File: config.mk
export PLATFORM = asap7
export DESIGN_NAME = parallel_to_serial_shifter
export DESIGN_NICKNAME = d
export VERILOG_FILES = /design/src/rtl/shift_pkg.sv /design/src/rtl/parallel_to_serial_shifter.sv
export SDC_FILE = /design/constraint.sdc
export NUM_CORES = 1
export LEC_CHECK = 0
export BUFFER_PORTS_ARGS = -buffer_cell BUFx2_ASAP7_75t_R
export CAP_MARGIN = 20
export CORE_UTILIZATION = 55
export CORNER = BC
export CTS_CLUSTER_DIAMETER = 25
export DETAILED_ROUTE_END_ITERATION = 12
export GPL_ROUTABILITY_DRIVEN = 0
export PLACE_DENSITY = 0.76
export SLEW_MARGIN = 5
export SYNTH_ARGS = -nofsm -noshare
export SYNTH_HDL_FRONTEND = slang
export SYNTH_SLANG_ARGS = --single-unit
File: constraint.sdc
# times in ps, capacitances in fF
create_clock -name clk -period 210 [get_ports clk]
set_input_delay 42 -clock clk [delete_from_list [all_inputs] [get_ports clk]]
set_output_delay 42 -clock clk [all_outputs]
set_load 5 [all_outputs]
File: src/rtl/shift_pkg.sv
// Shared definitions for the parallel/serial shift chain.
// Holds the shifter state encoding and the default word width.
package shift_pkg;

    localparam int DEFAULT_WIDTH = 4;

    typedef enum logic {
        IDLE  = 1'b0,
        SHIFT = 1'b1
    } state_t;

endpackage

File: src/rtl/parallel_to_serial_shifter.sv
// Parallel-in, serial-out shifter with valid/ready load and a one-word
// holding buffer so frames can run back to back without an idle cycle.
//
// Ports:
//   clk        : rising-edge clock
//   rst        : synchronous active-high reset
//   din        : parallel word, sampled only on accept
//   din_valid  : din is valid this cycle
//   din_ready  : word accepted this cycle if din_valid (0 while rst)
//   q          : registered serial bit, 0 when not shifting
//   q_valid    : q carries a frame bit
//   q_first    : first bit of a frame
//   q_last     : last bit of a frame
//   busy       : a frame is in progress
module parallel_to_serial_shifter
    import shift_pkg::*;
#(
    parameter int WIDTH     = DEFAULT_WIDTH,
    parameter bit MSB_FIRST = 1'b1
) (
    input  logic             clk,
    input  logic             rst,
    input  logic [WIDTH-1:0] din,
    input  logic             din_valid,
    output logic             din_ready,
    output logic             q,
    output logic             q_valid,
    output logic             q_first,
    output logic             q_last,
    output logic             busy
);

    localparam int CW = (WIDTH > 1) ? $clog2(WIDTH) : 1;
    localparam logic [CW-1:0] LAST_CNT = CW'(WIDTH - 1);
    localparam logic [CW-1:0] PRE_LAST = CW'(WIDTH - 2);

    state_t           r_state;
    logic [WIDTH-1:0] r_shreg;
    logic [WIDTH-1:0] r_hold;
    logic             r_hold_full;
    logic [CW-1:0]    r_cnt;
    logic             r_q;
    logic             r_q_valid;
    logic             r_q_first;
    logic             r_q_last;
    logic             r_busy;

    logic             w_accept;
    logic             w_next_bit;
    logic [WIDTH-1:0] w_shifted;

    // Bit that goes out first for a freshly loaded word.
    function automatic logic head_bit(input logic [WIDTH-1:0] w);
        return MSB_FIRST ? w[WIDTH-1] : w[0];
    endfunction

    // r_shreg keeps the current bit at its head; the following bit is
    // the one adjacent to the head.
    always_comb begin
        din_ready  = !rst && ((r_state == IDLE) || !r_hold_full);
        w_accept   = din_valid && din_ready;
        w_next_bit = MSB_FIRST ? r_shreg[WIDTH-2] : r_shreg[1];
        w_shifted  = MSB_FIRST ? (r_shreg << 1) : (r_shreg >> 1);
    end

    always_ff @(posedge clk) begin
        if (rst) begin
            r_state     <= IDLE;
            r_shreg     <= '0;
            r_hold      <= '0;
            r_hold_full <= 1'b0;
            r_cnt       <= '0;
            r_q         <= 1'b0;
            r_q_valid   <= 1'b0;
            r_q_first   <= 1'b0;
            r_q_last    <= 1'b0;
            r_busy      <= 1'b0;
        end else begin
            unique case (r_state)
                IDLE: begin
                    if (w_accept) begin
                        r_state   <= SHIFT;
                        r_shreg   <= din;
                        r_cnt     <= '0;
                        r_q       <= head_bit(din);
                        r_q_valid <= 1'b1;
                        r_q_first <= 1'b1;
                        r_q_last  <= 1'b0;
                        r_busy    <= 1'b1;
                    end
                end
                SHIFT: begin
                    if (r_cnt == LAST_CNT) begin
                        // Last-bit edge: chain the next frame if one is
                        // available, otherwise drop back to idle.
                        if (r_hold_full) begin
                            r_shreg     <= r_hold;
                            r_hold_full <= 1'b0;
                            r_cnt       <= '0;
                            r_q         <= head_bit(r_hold);
                            r_q_first   <= 1'b1;
                            r_q_last    <= 1'b0;
                        end else if (w_accept) begin
                            r_shreg   <= din;
                            r_cnt     <= '0;
                            r_q       <= head_bit(din);
                            r_q_first <= 1'b1;
                            r_q_last  <= 1'b0;
                        end else begin
                            r_state   <= IDLE;
                            r_shreg   <= w_shifted;
                            r_cnt     <= '0;
                            r_q       <= 1'b0;
                            r_q_valid <= 1'b0;
                            r_q_first <= 1'b0;
                            r_q_last  <= 1'b0;
                            r_busy    <= 1'b0;
                        end
                    end else begin
                        r_shreg   <= w_shifted;
                        r_cnt     <= r_cnt + CW'(1);
                        r_q       <= w_next_bit;
                        r_q_first <= 1'b0;
                        r_q_last  <= (r_cnt == PRE_LAST);
                        if (w_accept) begin
                            r_hold      <= din;
                            r_hold_full <= 1'b1;
                        end
                    end
                end
                default: r_state <= IDLE;
            endcase
        end
    end

    assign q       = r_q;
    assign q_valid = r_q_valid;
    assign q_first = r_q_first;
    assign q_last  = r_q_last;
    assign busy    = r_busy;

endmodule

==> flow_summary.toml, run 1 <==
[status]
status = "completed"

[routing]
via_per_inst = 6.32
first_pass_iters = 2
vias = 885
wl_m3_um = 95
wl_per_cell_um = 1.43
detail_route.wirelength_um = 200
drc = 0
wirelength_m2_um = 80
initialDrtViolationCount = 29
postRouteAntennaNets = 0
m4_length_um = 19

[finish]
num_antenna_cells = 0
final_cell_mix = "BUFx2, DFFHQNx1, INVx1"
stdcell_count = 140
fin_nets = 116
seq_area_sq_um = 4.37
final_util_pct = 69.9
postLayoutCellArea_sq_um = 13.9
fill_cells = 113
multi_input_area_sq_um = 6.42
syn_to_final_growth_pct = 15.6
drive_gt1_share_pct = 43.5
layout_commonest_cell = "BUFx2"

[clock_network]
cts_buffers = 3
root_buffer = "BUFx2"
clkSinkCount = 15
cts_buffer_depth = 2
hold_buffers = 0
cts.clk_slew.worst_paths_ps = 20
cts_tree = "built"
cts.htree.levels = 1
cts_setup_buffers = 0
cts.repair.resized = 0
clock_latency_ps = 32

[place]
dp_hpwl_um = 145
placed_cells = 136
io_buffers = 12
place_area_sq_um = 13.6

[critical_path]
criticalPathCategory = "reg -> out"
required_ps = 168
critPathMaxFanout = 16
worstSetupStartpointType = "flip-flop"
crit_arrival_ps = 149
cp-end-kind = "output pin"

[logic_synthesis]
syn_area_sq_um = 12.0
netlist_instances = 95
synth_fp_nets = 102
synth_top_area_share_pct = 36.5
synth-seq-cells = 15
synth-seq-area-share_pct = 36.5
avgSynthCellArea_sq_um = 0.126
yosys_warnings = 1
yosys-top-cells-area = "DFFHQNx1, OA211x2, NAND2x1, OA21x2, INVx1"
ys_types = 25
synth_top_cell_by_area = "DFFHQNx1"

[run]
cap_violations = 0

[sta]
fmax_mhz = 5230
period_share_pct = 91.0
rsz0062_at_grt = "false"
finalSetupTns_ps = 0
min_period_ps = 191
fin_skew_ps = 1.90
finalHoldViolCount = 0
setup_viol = 0
worstMarginPinSlew_ps = 80.6
maxSlewViolCount = 0
relSlewSlack_pct = 74.8

[floorplanning]
fp.dieW_um = 6.67
fp.dieH_um = 6.67
rows = 16
dieArea_sq_um = 44.5
io_pins = 13
core_area_sq_um = 19.8
initial_utilization_pct = 60.4

[power]
vdd_ir_drop_max_mv = 6.05
power-per-cell-area_nw_per_um2 = 16900
p_leak_nw = 7.84
p_total_mw = 0.234

[grt]
grt_util_all_layers_pct = 6.04
overflow = 0
grt_max_degree = 19
grt_pass1_vias = 838
grt_pass1_wl_um = 339

[hold_path]
min_path_type = "in -> reg"
[final cells by class]
type / count / share of cell area (%)
multi-input cells: 60 / 46.3
flip-flops and latches: 15 / 31.6
repair buffers: 17 / 9.47
well taps: 32 / 6.74
inverters: 12 / 3.79
clock buffers: 4 / 2.11
[state kept, by name (all words and copies together), names as in the netlist]
| register | flops |
|---|---|
| r_cnt | 2 |
| r_state | 1 |
| r_hold | 4 |
| r_shreg | 3 |
| r_hold_full | 1 |
| busy | 1 |
| q_last | 1 |
| q_first | 1 |
| q | 1 |
[power breakdown]
group          leakage (nW)  internal, mW  switching [mW]  total (mW)
registers              2.43         0.115         0.00558       0.121
logic                  5.23        0.0253          0.0269      0.0521
clock network         0.174        0.0254          0.0353      0.0608
total                  7.84         0.166          0.0678       0.234
[Yosys cell counts (all sizes together)]
cell type	number
AND2	5
AO32	4
NOR2	5
OA211	10
OA31	1
OAI21	1
AO21	5
OA21	6
AND4	1
AND5	1
AND3	1
BUF	8
NAND2	7
XNOR2	1
OR3	6
AOI211	2
DFFHQN	15
OR5	2
AO22	1
INV	12
AOI21	1
[per-stage QoR]
stage                     hold slack (ps)  setup WS, ps
after floorplan                      51.9          41.2
after global placement               53.3          24.4
after detailed placement             53.6          23.5
after CTS                            19.2          19.8
after global routing                 18.4          14.7
final                                19.4          18.9
[worst max-delay path, stage by stage, from the launching register on]
cell	delay, ps
DFFHQNx1	49
BUFx3	28
OA21x2	20
BUFx2	19
[per-layer routing]
metal / part of all wire (%) / vias to the layer above / GRT usage (%)
M2: 40 / 474 / 14.0
M5: 2.5 / 0 / 2.39
M3: 48 / 41 / 11.1
M7: 0 / - / 0
M6: 0 / 0 / 0
M1: - / 361 / -
M4: 9.5 / 9 / 2.33
[worst paths after layout]
check,from,slack [ps],depth (start not counted),endpoint
worst min register to register,r_state,54,2,r_state
worst max-delay path,r_state,19,3,din_ready
worst max register to register,r_cnt[1],43,4,r_hold[1]
worst min-delay path,rst,19,2,r_state
[logic make-up (layout without fill, tap and decap cells)]
| family | after synthesis | after routing | synth area share (%) |
|---|---|---|---|
| AO/OA/AOI/OAI | 31 | 31 | 30.2 |
| AND/OR/NAND/NOR | 28 | 28 | 22.0 |
| buffers and inverters | 20 | 33 | 9.98 |
| flip-flops | 15 | 15 | 36.5 |
| XOR/XNOR | 1 | 1 | 1.34 |
Power figures use the tool's default switching activity.
==> inputs of run 2 (changes only) <==
--- a/config.mk
+++ b/config.mk
@@ -15,2 +15,3 @@
 export PLACE_DENSITY = 0.76
+export SKIP_LAST_GASP = 1
 export SLEW_MARGIN = 5
--- a/constraint.sdc
+++ b/constraint.sdc
@@ -4,2 +4,2 @@
 set_output_delay 42 -clock clk [all_outputs]
-set_load 5 [all_outputs]
+set_load 10 [all_outputs]
==> flow_summary.toml, run 2 (synthesized netlist as in run 1, its figures left out) <==
[status]
status = "completed"

[critical_path]
crit_arrival_ps = 149
worstSetupStartpointType = "flip-flop"
required_ps = 168
cp-end-kind = "output pin"
rr_worst_depth = 4
critPathMaxFanout = 12
criticalPathCategory = "reg -> out"

[sta]
finalHoldViolCount = 0
rsz0062_at_grt = "false"
finalSetupTns_ps = 0
period_share_pct = 90.9
fin_skew_ps = 2.13
fmax_mhz = 5240
min_period_ps = 191
maxSlewViolCount = 0
worstMarginPinSlew_ps = 60.9
setup_viol = 0
layout_setup_ws_ps = 19.1
relSlewSlack_pct = 81.0
hold_slack_ps = 18.9

[hold_path]
min_path_type = "in -> reg"
worst_hold_path.num_cells = 2

[floorplanning]
rows = 16
dieArea_sq_um = 44.5
fp.dieW_um = 6.67
io_pins = 13
core_area_sq_um = 19.8
fp.dieH_um = 6.67
initial_utilization_pct = 60.4

[power]
power-per-cell-area_nw_per_um2 = 19000
vdd_ir_drop_max_mv = 5.61
p_total_mw = 0.268
p_leak_nw = 8.09

[clock_network]
hold_buffers = 0
cts.repair.resized = 0
clkSinkCount = 15
cts_buffer_depth = 2
cts_buffers = 3
clock_latency_ps = 32
cts.clk_slew.worst_paths_ps = 21
cts_tree = "built"
root_buffer = "BUFx2"
cts_setup_buffers = 0
cts.htree.levels = 1

[finish]
drive_gt1_share_pct = 44.0
final_cell_mix = "DFFHQNx1, BUFx2, INVx1"
top_regs = "r_hold (4), r_shreg (3), r_cnt (2)"
num_antenna_cells = 0
fin_nets = 117
postLayoutCellArea_sq_um = 14.1
final_util_pct = 71.1
largest_reg_flops = 4
syn_to_final_growth_pct = 17.6
largest_register = "r_hold"
stdcell_count = 141

[routing]
detail_route.wirelength_um = 201
drc = 0
wl_per_cell_um = 1.43
initialDrtViolationCount = 37
postRouteAntennaNets = 0
vias = 872
first_pass_iters = 3
via_per_inst = 6.18

[place]
dp_worst_setup_slack_ps = 27.4
place_area_sq_um = 13.6
placed_cells = 137
dp_hpwl_um = 153
io_buffers = 12

[grt]
overflow = 0
grt_pass1_wl_um = 354
grt_pass1_vias = 868
grt_util_all_layers_pct = 6.40
grt_max_degree = 14

[run]
cap_violations = 0
[run 2: final cells by class]
type	count	area [sq um]
Sequential cell	15	4.37
Clock buffer	4	0.452
Multi-Input combinational cell	60	6.42
Fill cell	118	5.73
Tap cell	32	0.933
Inverter	12	0.525
Timing Repair Buffer	18	1.40
[run 2: metal layers]
metal	up-vias	GRT usage (%)	wire length, um
M1	363	-	-
M3	41	12.0	93
M5	0	3.18	8
M2	459	13.7	77
M6	0	0	0
M4	9	2.72	22
M7	-	0	0
[run 2: worst paths after layout]
kind	startpoint	to	slack [ps]
worst max-delay path	r_state	din_ready	19
worst min-delay path	rst	r_state	19
worst max register to register	r_cnt[1]	r_hold[3]	42
worst min register to register	r_shreg[1]	r_shreg[2]	55
[run 2: worst max-delay path, stage by stage (launching register included)]
cell and delay (ps):
DFFHQNx1 64, OA21x2 26, BUFx2 25
[run 2: power breakdown]
group          switching [mW]  total [mW]  leakage, nW  internal, mW
Combinational          0.0316      0.0574         5.30        0.0257
Sequential            0.00644       0.122         2.43         0.115
Clock                  0.0373      0.0886        0.359        0.0513
Total                  0.0753       0.268         8.09         0.193
==> inputs of run 3 (changes only) <==
Settings changed: ABC_AREA set to 1, CORE_UTILIZATION 55 to 29, PLACE_DENSITY 0.76 to 0.46.
==> flow_summary.toml, run 3 <==
[critical_path]
crit_arrival_ps = 163
r2r_start = "r_state"
critical-path-top-delay-family = "flip-flops"
rrSetupSlack_ps = 34
critPathMaxFanout = 6
max_stage_delay_ps = 67
cp_num_buf_inv = 2
critPathSlowestCell = "DFFHQNx1"
timing.rr.end = "r_shreg[1]"
cp_cell_sequence = "INVx8, AOI21x1, BUFx2"
cp-end-kind = "output pin"
required_ps = 168
criticalPathCategory = "reg -> out"
rr_worst_depth = 6
worstSetupStartpointType = "flip-flop"

[floorplanning]
dieArea_sq_um = 78.2
initial_utilization_pct = 29.6
io_pins = 13
fp.dieW_um = 8.85
core_area_sq_um = 45.9
rows = 25
fp.dieH_um = 8.85

[routing]
drc = 0
initialDrtViolationCount = 7
detail_route.wirelength_um = 225
postRouteAntennaNets = 0
vias = 881
wl_per_cell_um = 1.24
via_per_inst = 4.87
first_pass_iters = 2

[logic_synthesis]
synth_common_cells = "INVx1, NAND2x1, DFFHQNx1, NOR2x1, OAI21x1"
synth_most_common_cell = "INVx1"
synth-seq-cells = 15
netlist_instances = 115
ys.flop_type = "DFFHQNx1"
yosys_warnings = 1
synth_top_cell_by_area = "DFFHQNx1"
syn_area_sq_um = 13.6
synth_fp_nets = 122
synth-seq-area-share_pct = 32.2
ys_async_sr_fraction_pct = 0
synth_top_area_share_pct = 32.2
yosys-top-cells-area = "DFFHQNx1, OAI21x1, AOI21x1, NAND2x1, NOR2x1"
avgSynthCellArea_sq_um = 0.118
ys_types = 25

[sta]
relSlewSlack_pct = 78.2
worstMarginPinSlew_ps = 69.6
fin_skew_ps = 1.82
period_share_pct = 97.6
maxSlewViolCount = 0
fmax_mhz = 4880
finalSetupTns_ps = 0
setup_viol = 0
layout_setup_ws_ps = 5.13
rsz0062_at_grt = "false"
min_period_ps = 205
finalHoldViolCount = 0

[clock_network]
cts.htree.levels = 1
clkSinkCount = 15
cts_buffers = 3
clock_latency_ps = 32
cts_setup_buffers = 0
cts_tree = "built"
cts.clk_slew.worst_paths_ps = 20
hold_buffers = 0
root_buffer = "BUFx2"
cts_buffer_depth = 2
cts.repair.resized = 0

[finish]
top_regs = "r_hold (4), r_shreg (3), r_cnt (2)"
seq_area_sq_um = 4.37
multi_input_area_sq_um = 7.42
stdcell_count = 181
syn_to_final_growth_pct = 17.7
largest_register = "r_hold"
final_cell_mix = "INVx1, NAND2x1, BUFx2"
drive_gt1_share_pct = 23.7
fin_nets = 139
layout_commonest_cell = "INVx1"
fill_cells = 246
largest_reg_flops = 4
num_antenna_cells = 0

[place]
dp_hpwl_um = 184
placed_cells = 177
dp_worst_setup_slack_ps = 34.8
io_buffers = 12

[power]
cell_internal_pwr_mw = 0.163
swShare_pct = 34.6
vdd_ir_drop_max_mv = 2.47
p_sw_mw = 0.0864
p_clk_share_pct = 24.8
power-per-cell-area_nw_per_um2 = 15600
p_leak_nw = 8.64
pwr-share-seq_pct = 48.3
p_comb_share_pct = 26.9
p_total_mw = 0.250

[run]
cap_violations = 0

[grt]
grt_max_degree = 12
grt_util_all_layers_pct = 4.01
overflow = 0
grt_pass1_wl_um = 384
grt_pass1_vias = 892

[status]
status = "completed"

[hold_path]
min_from = "rst"
min_path_type = "in -> reg"
worst_hold_path.num_cells = 2
holdPathEnd = "q_first"
[run 3: cell count changes in the layout (fill, tap and decap cells not counted), moves of 4 or more]
| cell | previous run | this run |
|---|---|---|
| OR3x1 | 5 | 1 |
| OAI21x1 | 1 | 13 |
| AO32x1 | 4 | 0 |
| NAND2x1 | 7 | 16 |
| NOR2x1 | 4 | 15 |
| OA211x2 | 10 | 0 |
| OA21x2 | 6 | 1 |
| AOI21x1 | 1 | 12 |
| INVx1 | 12 | 19 |
[run 3: routing by layer]
layer	wire length, um	part of all wire (%)	global-route usage [%]
M2	95	42	8.21
M3	109	48	7.88
M4	12	5.3	2.13
M5	8	3.6	1.28
M6	0	0	0
M7	0	0	0
[run 3: logic make-up after synthesis]
family | Yosys count | share of synthesized area, %
and+or+nand+nor | 42 | 28.5
buffers and inverters | 27 | 13.2
AOI/OAI and AO/OA | 31 | 26.1
DFF | 15 | 32.2
[run 3: worst max path at each step]
| stage | startpoint | cells past startpoint | slack, ps | endpoint |
|---|---|---|---|---|
| 2_1_floorplan | r_state | 7 | 30 | r_hold[0] |
| 5_1_grt | r_state | 3 | 0.4 | din_ready |
| 3_3_place_gp | r_state | 6 | 37 | r_shreg[1] |
| 6_report | r_state | 3 | 5 | din_ready |
| 3_5_place_dp | r_state | 6 | 35 | r_shreg[1] |
| 4_1_cts | r_state | 3 | 4 | din_ready |
[run 3: cell type report]
| class | count | share of cell area (%) |
|---|---|---|
| multi-input combinational | 73 | 46.4 |
| sequential | 15 | 27.3 |
| tap | 50 | 9.12 |
| timing repair buffer | 16 | 7.66 |
| inverter | 23 | 7.66 |
| clock buffer | 4 | 1.82 |
[run 3: through the flow]
step	utilization, %	hold slack (ps)	area [sq um]
after floorplan	-	34.0	13.6
after global placement	34.2	34.9	15.7
after detailed placement	34.2	35.0	15.7
after CTS	34.8	18.6	16.0
after global routing	34.8	19.2	16.0
final	34.8	19.7	16.0
[run 3: power groups by stage]
stage	logic, mW	clock network [mW]	registers (mW)
global route	0.0702	0.0661	0.121
CTS	0.0677	0.0644	0.121
finish	0.0671	0.0619	0.121
global placement	0.0675	0	0.125
floorplan	0.0591	0	0.123
detailed placement	0.0676	0	0.125
